**src/rtl/riscv_pkg.sv**
```systemverilog
// rtl/riscv_pkg.sv - shared fetch constants and state encoding
package riscv_pkg;

    localparam int          XLEN      = 32;
    localparam logic [31:0] NOP_INSTR = 32'h0000_0013;

    typedef enum logic [1:0] {
        ST_IDLE  = 2'd0,
        ST_FETCH = 2'd1,
        ST_SKID  = 2'd2,
        ST_KILL  = 2'd3
    } fetch_state_e;

endpackage

```
**src/rtl/fetch_watchdog.sv**
```systemverilog
// rtl/fetch_watchdog.sv - request wait counter with sticky expiry flag
module fetch_watchdog #(
    parameter int TIMEOUT = 255,
    parameter int TO_W    = 8
) (
    input  logic clk,
    input  logic rst_n,
    input  logic waiting,
    output logic expired
);

    localparam logic [TO_W-1:0] LIMIT = TO_W'(TIMEOUT);

    logic [TO_W-1:0] wdog;

    // Flag rises on the same edge the counter reaches LIMIT; counter saturates there.
    always_ff @(posedge clk or negedge rst_n) begin
        if (!rst_n) begin
            wdog    <= '0;
            expired <= 1'b0;
        end else begin
            if (!waiting) begin
                wdog <= '0;
            end else if (wdog != LIMIT) begin
                wdog <= wdog + TO_W'(1);
            end
            if (waiting && (wdog == LIMIT - TO_W'(1))) begin
                expired <= 1'b1;
            end
        end
    end

endmodule

```
**src/rtl/fetch_ctrl.sv**
```systemverilog
// rtl/fetch_ctrl.sv - instruction fetch sequencer with skid buffer and redirect flush
module fetch_ctrl
    import riscv_pkg::*;
#(
    parameter int          XLEN    = riscv_pkg::XLEN,
    parameter logic [31:0] NOP     = NOP_INSTR,
    parameter int          TIMEOUT = 255,
    parameter int          TO_W    = 8
) (
    input  logic            clk,
    input  logic            rst_n,
    input  logic [XLEN-1:0] pc_in,
    output logic            hold,
    output logic            pc_sel,
    output logic [XLEN-1:0] next_pc,
    output logic            imem_req,
    output logic [XLEN-1:0] imem_addr,
    input  logic            imem_ack,
    input  logic [31:0]     imem_rdata,
    input  logic            id_stall,
    input  logic            redirect_valid,
    input  logic [XLEN-1:0] redirect_pc,
    output logic            if_valid,
    output logic [31:0]     if_instr,
    output logic [XLEN-1:0] if_pc,
    output logic            fetch_err
);

    fetch_state_e    state;
    fetch_state_e    state_nxt;
    logic [XLEN-1:0] kill_addr;
    logic [31:0]     skid_instr;
    logic [XLEN-1:0] skid_pc;
    logic            buf_free;
    logic            consumed;
    logic            redir;

    assign buf_free = !if_valid || !id_stall;
    assign consumed = if_valid && !id_stall;
    // Nothing has been fetched yet in IDLE, so a redirect there has nothing to flush.
    assign redir    = redirect_valid && (state != ST_IDLE);

    always_ff @(posedge clk or negedge rst_n) begin
        if (!rst_n) begin
            state <= ST_IDLE;
        end else begin
            state <= state_nxt;
        end
    end

    always_comb begin
        state_nxt = state;
        imem_req  = 1'b0;
        imem_addr = pc_in;
        hold      = 1'b1;
        pc_sel    = 1'b0;
        next_pc   = '0;
        case (state)
            ST_IDLE: begin
                state_nxt = ST_FETCH;
            end
            ST_FETCH: begin
                imem_req = 1'b1;
                if (imem_ack) begin
                    hold = 1'b0;
                    if (!redir && !buf_free) begin
                        state_nxt = ST_SKID;
                    end
                end else if (redir) begin
                    state_nxt = ST_KILL;
                end
            end
            ST_SKID: begin
                if (buf_free || redir) begin
                    state_nxt = ST_FETCH;
                end
            end
            ST_KILL: begin
                // Keep the abandoned address on the bus until memory answers it.
                imem_req  = 1'b1;
                imem_addr = kill_addr;
                if (imem_ack && !redir) begin
                    state_nxt = ST_FETCH;
                end
            end
            default: begin
                state_nxt = ST_IDLE;
            end
        endcase
        if (redir) begin
            hold    = 1'b0;
            pc_sel  = 1'b1;
            next_pc = redirect_pc;
        end
    end

    always_ff @(posedge clk or negedge rst_n) begin
        if (!rst_n) begin
            if_valid   <= 1'b0;
            if_instr   <= NOP;
            if_pc      <= '0;
            skid_instr <= NOP;
            skid_pc    <= '0;
            kill_addr  <= '0;
        end else if (redir) begin
            if_valid <= 1'b0;
            if_instr <= NOP;
            if ((state == ST_FETCH) && !imem_ack) begin
                kill_addr <= pc_in;
            end
        end else begin
            case (state)
                ST_FETCH: begin
                    if (imem_ack && buf_free) begin
                        if_valid <= 1'b1;
                        if_instr <= imem_rdata;
                        if_pc    <= pc_in;
                    end else if (imem_ack) begin
                        skid_instr <= imem_rdata;
                        skid_pc    <= pc_in;
                    end else if (consumed) begin
                        if_valid <= 1'b0;
                        if_instr <= NOP;
                    end
                end
                ST_SKID: begin
                    if (buf_free) begin
                        if_valid <= 1'b1;
                        if_instr <= skid_instr;
                        if_pc    <= skid_pc;
                    end
                end
                default: begin
                    if (consumed) begin
                        if_valid <= 1'b0;
                        if_instr <= NOP;
                    end
                end
            endcase
        end
    end

    fetch_watchdog #(
        .TIMEOUT (TIMEOUT),
        .TO_W    (TO_W)
    ) u_watchdog (
        .clk     (clk),
        .rst_n   (rst_n),
        .waiting (imem_req && !imem_ack),
        .expired (fetch_err)
    );

endmodule
```
**config.mk**
```make
export PLATFORM = asap7
export DESIGN_NAME = fetch_ctrl
export DESIGN_NICKNAME = d
export VERILOG_FILES = /design/src/rtl/riscv_pkg.sv /design/src/rtl/fetch_watchdog.sv /design/src/rtl/fetch_ctrl.sv
export SDC_FILE = /design/constraint.sdc
export NUM_CORES = 1
export LEC_CHECK = 0
export ABC_AREA = 1
export BUFFER_PORTS_ARGS = -buffer_cell BUFx2_ASAP7_75t_R
export CAP_MARGIN = 20
export CELL_PAD_IN_SITES_DETAIL_PLACEMENT = 1
export CELL_PAD_IN_SITES_GLOBAL_PLACEMENT = 2
export CORE_MARGIN = 3
export CORE_UTILIZATION = 37
export CORNER = WC
export DETAILED_ROUTE_END_ITERATION = 16
export PLACE_DENSITY_LB_ADDON = 0.1
export SLEW_MARGIN = 15
export SYNTH_ARGS = -nofsm -noshare
export SYNTH_HDL_FRONTEND = slang
export SYNTH_SLANG_ARGS = --single-unit
```
**constraint.sdc**
```tcl
# times in ps, capacitances in fF
create_clock -name clk -period 548 [get_ports clk]
set_input_delay 109.6 -clock clk [delete_from_list [all_inputs] [get_ports clk]]
set_output_delay 109.6 -clock clk [all_outputs]
set_load 5 [all_outputs]
```
==> flow_summary.yaml, run 1 <==
die:
  start_util: 0.3808
  dieWidth_um: 26.21
  ios: 234
  die_h_um: 26.21
  rows: 73
  coreArea_um2: 397.0
  die_area_um2: 687.2
finish:
  utilization: 0.4771
  diodes: 0
  final_cells: 1689
  layout.nets: 1631
  area_delta_synth_final_pct: 25.26
  layout_commonest_cell: "BUFx2"
  drive_above_1_share: 0.2566
  fill_cells: 2732
  mostFrequentLayoutCells: "187 x BUFx2, 172 x DFFASRHQNx1, 172 x TIEHIx1"
critical_path:
  r2r-end: "if_pc[3]$_DFFE_PN0P_"
  r2r_start: "state[0]$_DFFE_PN0P_"
  r2r_setup_slack_ps: 26
  critical_path_class: "flop to output port"
  critPathRequiredTime_ps: 438
  crit_arrival_ps: 451
  reg2reg_depth: 8
  worstPathMaxFanout: 5
  end_kind: "output port"
  start_kind: "flop"
synthesis:
  ys_seq_area_frac: 0.4312
  netlist-cell-type-count: 26
  dominantRegCellSynth: "DFFASRHQNx1"
  yosysTopAreaCellShare: 0.4312
  syn_area_per_cell_um2: 0.1352
  synth.area.top_cells: "DFFASRHQNx1 43%, OAI21x1 13%, NAND2x1 9.8%"
  yosys_warnings: 1
  synth_top_cell_by_area: "DFFASRHQNx1"
  ys_ff_latch: 172
  async_flop_share: 1.000
  synthesis.area_um2: 151.2
  synthesis.instances: 1118
route:
  m4_length_um: 367
  firstDrtPassIters: 4
  drc_errors: 0
  route.antenna.remaining_nets: 0
  vias: 11000
  routed_wl_um: 3979
  wl_m3_um: 1848
  wl_m2_um: 1452
  drt_iter0_drc: 170
  viasPerCell: 6.513
  drt-wirelength-per-cell_um: 2.356
power_and_ir_drop:
  power_density_nw_per_um2: 8181
  irDropWorstVdd_v: 0.002503
  p_leak_nw: 1951
  fin_total_pwr_w: 0.001549
global_routing:
  grt_usage: 0.06957
  overflow: 0
  grt_max_degree: 81
  grt_pass1_wl_um: 6017
  first_global_vias: 10452
cts:
  worstSkewPairLatency_ps: 129
  cts_tree: "built"
  clockBufferDepth: 2
  cts.clk_slew.worst_paths_ps: 27
  cts_root_buf: "BUFx4"
  cts_buffers: 17
  cts_sinks: 172
  h-tree-depth: 4
place:
  dpl.hpwl_um: 2990
  dp_cells: 1635
  port_buffers: 233
  place.gp.congestion: 0.5394
  pre_cts_slack_ps: 53.42
timing:
  finalHoldViolations: 0
  setup_viol: 33
  grt_setup_unrepaired: "true"
  finalCritPeriodShare: 1.023
  finalCriticalPeriod_ps: 560.7
  worst_slack_ps: -12.73
  slew_headroom: 0.2641
  finalClockSkew_ps: 8.212
  hold_ws_ps: 11.62
  tightest_slew_ps: 235.5
  max_freq_mhz: 1783
  maxSlewViolCount: 0
flow_run:
  maxCapViolations: 0
status:
  outcome: "complete, but fails checks"
  violations: "negative setup slack"
hold_path:
  hold_path_depth: 3
  hold_class: "input pin to flop"
  whs_endpoint: "skid_instr[27]$_DFFE_PN0P_"
  worstHoldStart: "imem_rdata[27]"
critical path, stage by stage (launching register included):
cell	delay [ps]
DFFASRHQNx1	104
INVx4	20
NAND2x2	29
BUFx12f	37
BUFx12f	33
NOR2x1	16
AO21x1	36
BUFx3	36
synthesized netlist by cell type, types with 2 or more instances:
cell and instances:
OA21x2 5, AOI21x1 66, AND2x2 5, INVx1 140, NAND2x1 169, AND3x1 33, NAND2x2 28, BUFx12f 3
BUFx2 60, XOR2x2 7, OAI21x1 168, AO21x1 126, DFFASRHQNx1 172, OR3x1 3, NOR3x1 3, BUFx3 6
BUFx6f 2, BUFx4f 3, NOR2x1 109, NAND3x1 2, NOR2x2 3
what timing repair did:
item                                   in CTS  in global routing
setup endpoints to repair                  66                 66
endpoints found under the hold margin       6                  7
hold buffers                                1                  1
pin swaps                                  17                 22
resized for setup                          97                 27
setup buffers                               7                  7
cloned                                      4                  2
metal layers:
metal	global-route usage	share of wire	vias up
M1	-	-	4207
M2	0.1399	0.36	6143
M3	0.1356	0.46	462
M4	0.03318	0.092	188
M5	0.03321	0.078	0
M6	0	0	0
M7	0	0	-
final cells by class:
class	count	area [um2]	share of cell area
well taps	146	4.257	0.02248
inverters	143	6.342	0.03349
repair buffers	296	26.03	0.1374
multi-input cells	728	74.33	0.3925
clock buffers	27	5.234	0.02764
clock inverters	5	0.4811	0.002540
flip-flops and latches	172	65.20	0.3443
tie cells	172	7.523	0.03972
cells by family (layout without fill, tap and decap cells):
group / Yosys count / in the layout / share of synthesized area
AO/OA/AOI/OAI: 365 / 365 / 0.2568
AND/OR/NAND/NOR: 356 / 356 / 0.2204
XOR/XNOR: 7 / 7 / 0.007425
buffers and inverters: 217 / 471 / 0.08380
other: 1 / 172 / 0.0002893
flip-flops: 172 / 172 / 0.4312
worst max path at each step:
stage	startpoint	endpoint	slack (ps)	depth (start not counted)
2_1_floorplan	state[0]$_DFFE_PN0P_	imem_addr[10]	71	6
3_3_place_gp	id_stall	skid_instr[28]$_DFFE_PN0P_	52	7
3_5_place_dp	id_stall	skid_instr[2]$_DFFE_PN0P_	53	7
4_1_cts	state[1]$_DFFE_PN0P_	imem_addr[29]	-13	7
5_1_grt	state[0]$_DFFE_PN0P_	imem_addr[30]	-34	7
6_report	state[0]$_DFFE_PN0P_	imem_addr[29]	-13	7
where the power goes:
group	total, W	switching (W)	internal [W]
clock network	0.000269	0.000112	0.000157
registers	0.000549	0.0000956	0.000453
logic	0.000731	0.000433	0.000297
total	0.00155	0.000640	0.000908
state kept, by name, summed over array words and instances (netlist names):
register / cells
if_instr: 32
skid_pc: 32
if_valid: 1
kill_addr: 32
u_watchdog.expired: 1
state: 2
u_watchdog.wdog: 8
skid_instr: 32
if_pc: 32
through the flow:
step / area, um2 / setup TNS [ps]
floorplan: 158.7 / 0
global placement: 177.8 / 0
detailed placement: 177.8 / 0
CTS: 187.0 / -411.5
global route: 189.4 / -1609
finish: 189.4 / -234.2
No activity file was read; power rests on OpenSTA's default activity.
==> run 2: changes to the inputs <==
- clock period: 548 -> 630 ps (I/O delays scaled with it)
==> flow_summary.yaml, run 2 (synthesis gave the netlist of run 1 again) <==
cts:
  h-tree-depth: 4
  cts_root_buf: "BUFx4"
  worstSkewPairLatency_ps: 130
  cts_sinks: 172
  cts.clk_slew.worst_paths_ps: 24
  cts_buffers: 17
  clockBufferDepth: 2
  cts_tree: "built"
global_routing:
  grt_max_degree: 68
  use_m3: 0.1275
  grt_use_m2: 0.1377
  top_usage_layer: "M2"
  first_global_vias: 10201
  grt_usage: 0.06739
  overflow: 0
  grt_pass1_wl_um: 5800
  grt_util_m4: 0.03210
power_and_ir_drop:
  seqPwrFrac: 0.379
  fin_total_pwr_w: 0.001253
  power_switching_w: 0.0005307
  irDropWorstVdd_v: 0.002022
  power_density_nw_per_um2: 6888
  switching_share: 0.4236
  pwr-share-comb: 0.461
  p_leak_nw: 1765
  internal-power_w: 0.0007203
  clkPwrFrac: 0.160
finish:
  drive_above_1_share: 0.2298
  ff_latch_area_um2: 65.20
  utilization: 0.4582
  area_delta_synth_final_pct: 20.30
  fill_cells: 2723
  diodes: 0
  final_cells: 1656
  layout.nets: 1599
  multiInputGateArea_um2: 73.34
  layout_commonest_cell: "BUFx2"
  mostFrequentLayoutCells: "246 x BUFx2, 172 x DFFASRHQNx1, 172 x TIEHIx1"
die:
  rows: 73
  dieWidth_um: 26.21
  die_h_um: 26.21
  coreArea_um2: 397.0
  die_area_um2: 687.2
  ios: 234
  start_util: 0.3808
route:
  wl_m3_um: 1760
  wl_m2_um: 1405
  routed_wl_um: 3833
  m4_length_um: 354
  vias: 10698
  route.antenna.remaining_nets: 0
  drc_errors: 0
  viasPerCell: 6.460
  drt_iter0_drc: 205
  drt-wirelength-per-cell_um: 2.315
  firstDrtPassIters: 4
timing:
  finalClockSkew_ps: 8.648
  slew_headroom: 0.2923
  tightest_slew_ps: 226.5
  finalHoldViolations: 0
  finalCriticalPeriod_ps: 602.7
  max_freq_mhz: 1659
  setup_viol: 0
  grt_setup_unrepaired: "true"
  finalCritPeriodShare: 0.9567
  maxSlewViolCount: 0
place:
  place.gp.congestion: 0.5424
  port_buffers: 233
  dpl.hpwl_um: 2915
  dp_cells: 1621
critical_path:
  start_kind: "flop"
  end_kind: "output port"
  critical_path_class: "flop to output port"
  r2r_start: "state[1]$_DFFE_PN0P_"
  crit_arrival_ps: 477
  reg2reg_depth: 7
  r2r-end: "if_pc[2]$_DFFE_PN0P_"
  worstPathMaxFanout: 24
  critPathRequiredTime_ps: 504
  r2r_setup_slack_ps: 112
hold_path:
  hold_class: "input pin to asynchronous set/reset pin"
status:
  outcome: "completed"
flow_run:
  maxCapViolations: 0
==> run 2: changes by cell type in the layout (fill, tap and decap cells not counted), sizes merged <==
cell  delta
BUF     -33
==> run 2: worst max path at each step <==
stage,slack (ps),endpoint,from,cells past startpoint
2_1_floorplan,136,imem_addr[10],state[0]$_DFFE_PN0P_,6
5_1_grt,-5,imem_addr[23],state[0]$_DFFE_PN0P_,7
3_5_place_dp,67,imem_addr[20],state[0]$_DFFE_PN0P_,6
3_3_place_gp,78,imem_addr[20],state[0]$_DFFE_PN0P_,6
6_report,27,imem_addr[20],state[0]$_DFFE_PN0P_,7
4_1_cts,0.4,imem_addr[20],state[0]$_DFFE_PN0P_,7
==> run 2: repair_timing <==
action / CTS / global route
endpoints found under the hold margin: 0 / 2
cloned: 0 / 1
pin swaps: 0 / 0
endpoints found under the setup margin: 64 / 64
setup buffers: 2 / 0
gates resized for setup: 3 / 11
hold buffers: 0 / 1
==> run 2: critical path: stages (launching register included) <==
cell	delay, ps
DFFASRHQNx1	87
BUFx3	39
INVx4	23
NAND2x2	37
BUFx10	51
NOR2x1	22
AO21x1	35
BUFx2	43
==> run 2: power by group through the flow <==
stage | Clock, W | Sequential [W] | Combinational, W
after floorplan | 0 | 0.000471 | 0.000452
after global placement | 0 | 0.000480 | 0.000578
after detailed placement | 0 | 0.000481 | 0.000583
after CTS | 0.000207 | 0.000476 | 0.000584
after global routing | 0.000215 | 0.000483 | 0.000616
final | 0.000201 | 0.000474 | 0.000577
==> run 2: metrics by stage <==
| step | hold slack (ps) | cell area (um2) | setup WS (ps) | setup TNS, ps |
|---|---|---|---|---|
| CTS | 8.549 | 181.4 | 0.4369 | 0 |
| detailed placement | 81.93 | 176.5 | 66.99 | 0 |
| global route | 18.10 | 181.9 | -4.616 | -23.98 |
| global placement | 81.21 | 176.5 | 77.85 | 0 |
| finish | 27.68 | 181.9 | 27.29 | 0 |
| floorplan | 78.86 | 158.7 | 136.3 | 0 |
==> run 2: routing by layer <==
metal  up-vias  part of all wire
M4         178             0.092
M1        4142                 -
M7           -                 0
M2        5967              0.37
M3         409              0.46
M6           0                 0
M5           2             0.081
==> run 2: area by class of cell <==
class	instances	area share
inverter	143	0.03487
tie	172	0.04136
clock inverter	5	0.002244
multi-input combinational	728	0.4032
clock buffer	26	0.02357
tap	146	0.02341
timing repair buffer	264	0.1129
sequential	172	0.3585
==> run 3: changes to the inputs <==
- ABC_AREA: 1 -> not set
- CORE_UTILIZATION: 37 -> 36
==> flow_summary.yaml, run 3 <==
critical_path:
  end_kind: "output port"
  crit_arrival_ps: 469
  r2r_start: "if_valid$_DFFE_PN0P_"
  crit_path_top_delay_cell: "DFFASRHQNx1"
  path_cells: "BUFx3, NAND2x1, BUFx6f, AND3x1, BUFx2"
  cp-startpoint: "state[1]$_DFFE_PN0P_"
  critPathCapture: "next_pc[19]"
  worstPathMaxFanout: 33
  max_stage_delay_ps: 102
  r2r_setup_slack_ps: 85
  r2r-end: "if_instr[15]$_DFFE_PN0P_"
  reg2reg_depth: 6
  start_kind: "flop"
  critPathRequiredTime_ps: 504
  critical_path_class: "flop to output port"
finish:
  finalInstanceArea_um2: 170.5
  diodes: 0
  fill_cells: 2551
  mostFrequentLayoutCells: "242 x BUFx2, 207 x AO21x1, 196 x NOR2x1"
  final_cells: 1524
  drive_above_1_share: 0.2942
  layout.nets: 1468
  area_delta_synth_final_pct: 21.01
  layout_commonest_cell: "BUFx2"
cts:
  worstSkewPairLatency_ps: 128
  cts_tree: "built"
  h-tree-depth: 4
  cts.clk_slew.worst_paths_ps: 24
  cts_sinks: 172
  cts_root_buf: "BUFx4"
  clockBufferDepth: 2
  cts_buffers: 17
die:
  die_h_um: 25.78
  die_area_um2: 664.7
  ios: 234
  rows: 72
  dieWidth_um: 25.78
  start_util: 0.3677
  coreArea_um2: 383.2
route:
  top_layer: "M5"
  wl_m3_um: 1762
  drt-wirelength-per-cell_um: 2.627
  drt_iter0_drc: 302
  viasPerCell: 6.943
  wl_m2_um: 1506
  routed_wl_um: 4004
  vias: 10581
  firstDrtPassIters: 4
  m4_length_um: 566
  drc_errors: 0
  route.antenna.remaining_nets: 0
timing:
  finalHoldViolations: 0
  slew_headroom: 0.1972
  finalCritPeriodShare: 0.9438
  finalClockSkew_ps: 8.363
  maxSlewViolCount: 0
  worst_slack_ps: 35.42
  grt_setup_unrepaired: "false"
  max_freq_mhz: 1682
  tightest_slew_ps: 256.9
  setup_viol: 0
  finalCriticalPeriod_ps: 594.6
  setup_tns_ps: 0
power_and_ir_drop:
  irDropWorstVdd_v: 0.001633
  seqPwrFrac: 0.412
  switching_share: 0.3455
  p_leak_nw: 1663
  clkPwrFrac: 0.262
  power_switching_w: 0.0002937
  pwr-share-comb: 0.325
  power_density_nw_per_um2: 4988
  internal-power_w: 0.0005548
flow_run:
  maxCapViolations: 0
synthesis:
  synth.area.top_cells: "DFFASRHQNx1 46%, AO21x1 13%, NOR2x1 12%"
  netlist-cell-type-count: 31
  synthesis.area_um2: 140.9
  async_flop_share: 1.000
  yosysTopAreaCellShare: 0.4628
  ys_ff_latch: 172
  yosys-top-cells-count: "208 x AO21x1, 196 x NOR2x1, 172 x DFFASRHQNx1"
  synthesis.instances: 1018
  dominantRegCellSynth: "DFFASRHQNx1"
  synth_top_cell_by_area: "DFFASRHQNx1"
  yosysMostFrequentCell: "AO21x1"
  syn_area_per_cell_um2: 0.1384
  ys_seq_area_frac: 0.4628
  yosys_warnings: 1
global_routing:
  overflow: 0
  grt_max_degree: 87
  first_global_vias: 9685
  grt_usage: 0.07083
  grt_pass1_wl_um: 5961
place:
  place.gp.congestion: 0.5553
  port_buffers: 233
  dpl.hpwl_um: 2919
  dp_cells: 1488
  dpl_cell_area_um2: 164.2
  pre_cts_slack_ps: 57.68
status:
  outcome: "completed"
hold_path:
  hold_class: "input pin to asynchronous set/reset pin"
## run 3: layout make-up
class / count / area, um2 / share of cell area
flip-flops and latches: 172 / 65.20 / 0.3825
clock buffers: 25 / 4.811 / 0.02822
repair buffers: 263 / 20.43 / 0.1198
well taps: 144 / 4.199 / 0.02463
multi-input cells: 663 / 64.27 / 0.3770
inverters: 78 / 3.470 / 0.02036
clock inverters: 7 / 0.5686 / 0.003336
tie cells: 172 / 7.523 / 0.04413
## run 3: worst min path at each step
| stage | from | end | slack [ps] | cells past startpoint |
|---|---|---|---|---|
| global route | imem_rdata[12] | skid_instr[12]$_DFFE_PN0P_ | 17 | 2 |
| finish | rst_n | kill_addr[20]$_DFFE_PN0P_ | 23 | 2 |
| detailed placement | skid_instr[1]$_DFFE_PN1P_ | skid_instr[1]$_DFFE_PN1P_ | 83 | 1 |
| global placement | u_watchdog.expired$_DFFE_PN0P_ | u_watchdog.expired$_DFFE_PN0P_ | 83 | 1 |
| floorplan | u_watchdog.expired$_DFFE_PN0P_ | u_watchdog.expired$_DFFE_PN0P_ | 78 | 1 |
| CTS | rst_n | kill_addr[20]$_DFFE_PN0P_ | 8 | 1 |
## run 3: repair_timing
action / CTS / global route
cloned: 0 / 0
setup buffers: 0 / 2
setup endpoints to repair: 59 / 59
resized for setup: 4 / 6
hold buffers: 0 / 1
pin swaps: 0 / 0
hold endpoints to repair: 0 / 2
## run 3: metrics by stage
| step | total power, W | hold WS (ps) | util |
|---|---|---|---|
| after floorplan | 0.0005661 | 77.60 | - |
| after global placement | 0.0006327 | 82.72 | 0.4285 |
| after detailed placement | 0.0006350 | 83.29 | 0.4285 |
| after CTS | 0.0008602 | 7.687 | 0.4428 |
| after global routing | 0.0008843 | 17.02 | 0.4449 |
| final | 0.0008502 | 23.48 | 0.4449 |
## run 3: cell families after synthesis
kind of cell / share of synthesized area
buffers and inverters: 0.08145
AND/OR/NAND/NOR: 0.1875
flip-flops: 0.4628
other: 0.0003105
adder cells (fa/ha/maj): 0.0009315
XOR/XNOR: 0.002277
AO/OA/AOI/OAI: 0.2646
## run 3: worst max-delay path, delay by kind of cell, from the launching register on
family	cells	cell delay (ps)
buffers and inverters	3	147
DFF	1	102
and+or+nand+nor	2	80
## run 3: routing by layer
layer | global-route usage | up-vias
M4 | 0.05144 | 129
M5 | 0.02249 | 0
M3 | 0.1286 | 501
M6 | 0 | 0
M2 | 0.1473 | 5991
M1 | - | 3960
M7 | 0 | -
## run 3: power by group through the flow
stage / combinational, W / sequential [W] / clock [W]
after CTS: 0.000281 / 0.000351 / 0.000228
after detailed placement: 0.000280 / 0.000355 / 0
after global routing: 0.000294 / 0.000355 / 0.000236
after global placement: 0.000278 / 0.000355 / 0
final: 0.000277 / 0.000350 / 0.000223
after floorplan: 0.000217 / 0.000349 / 0
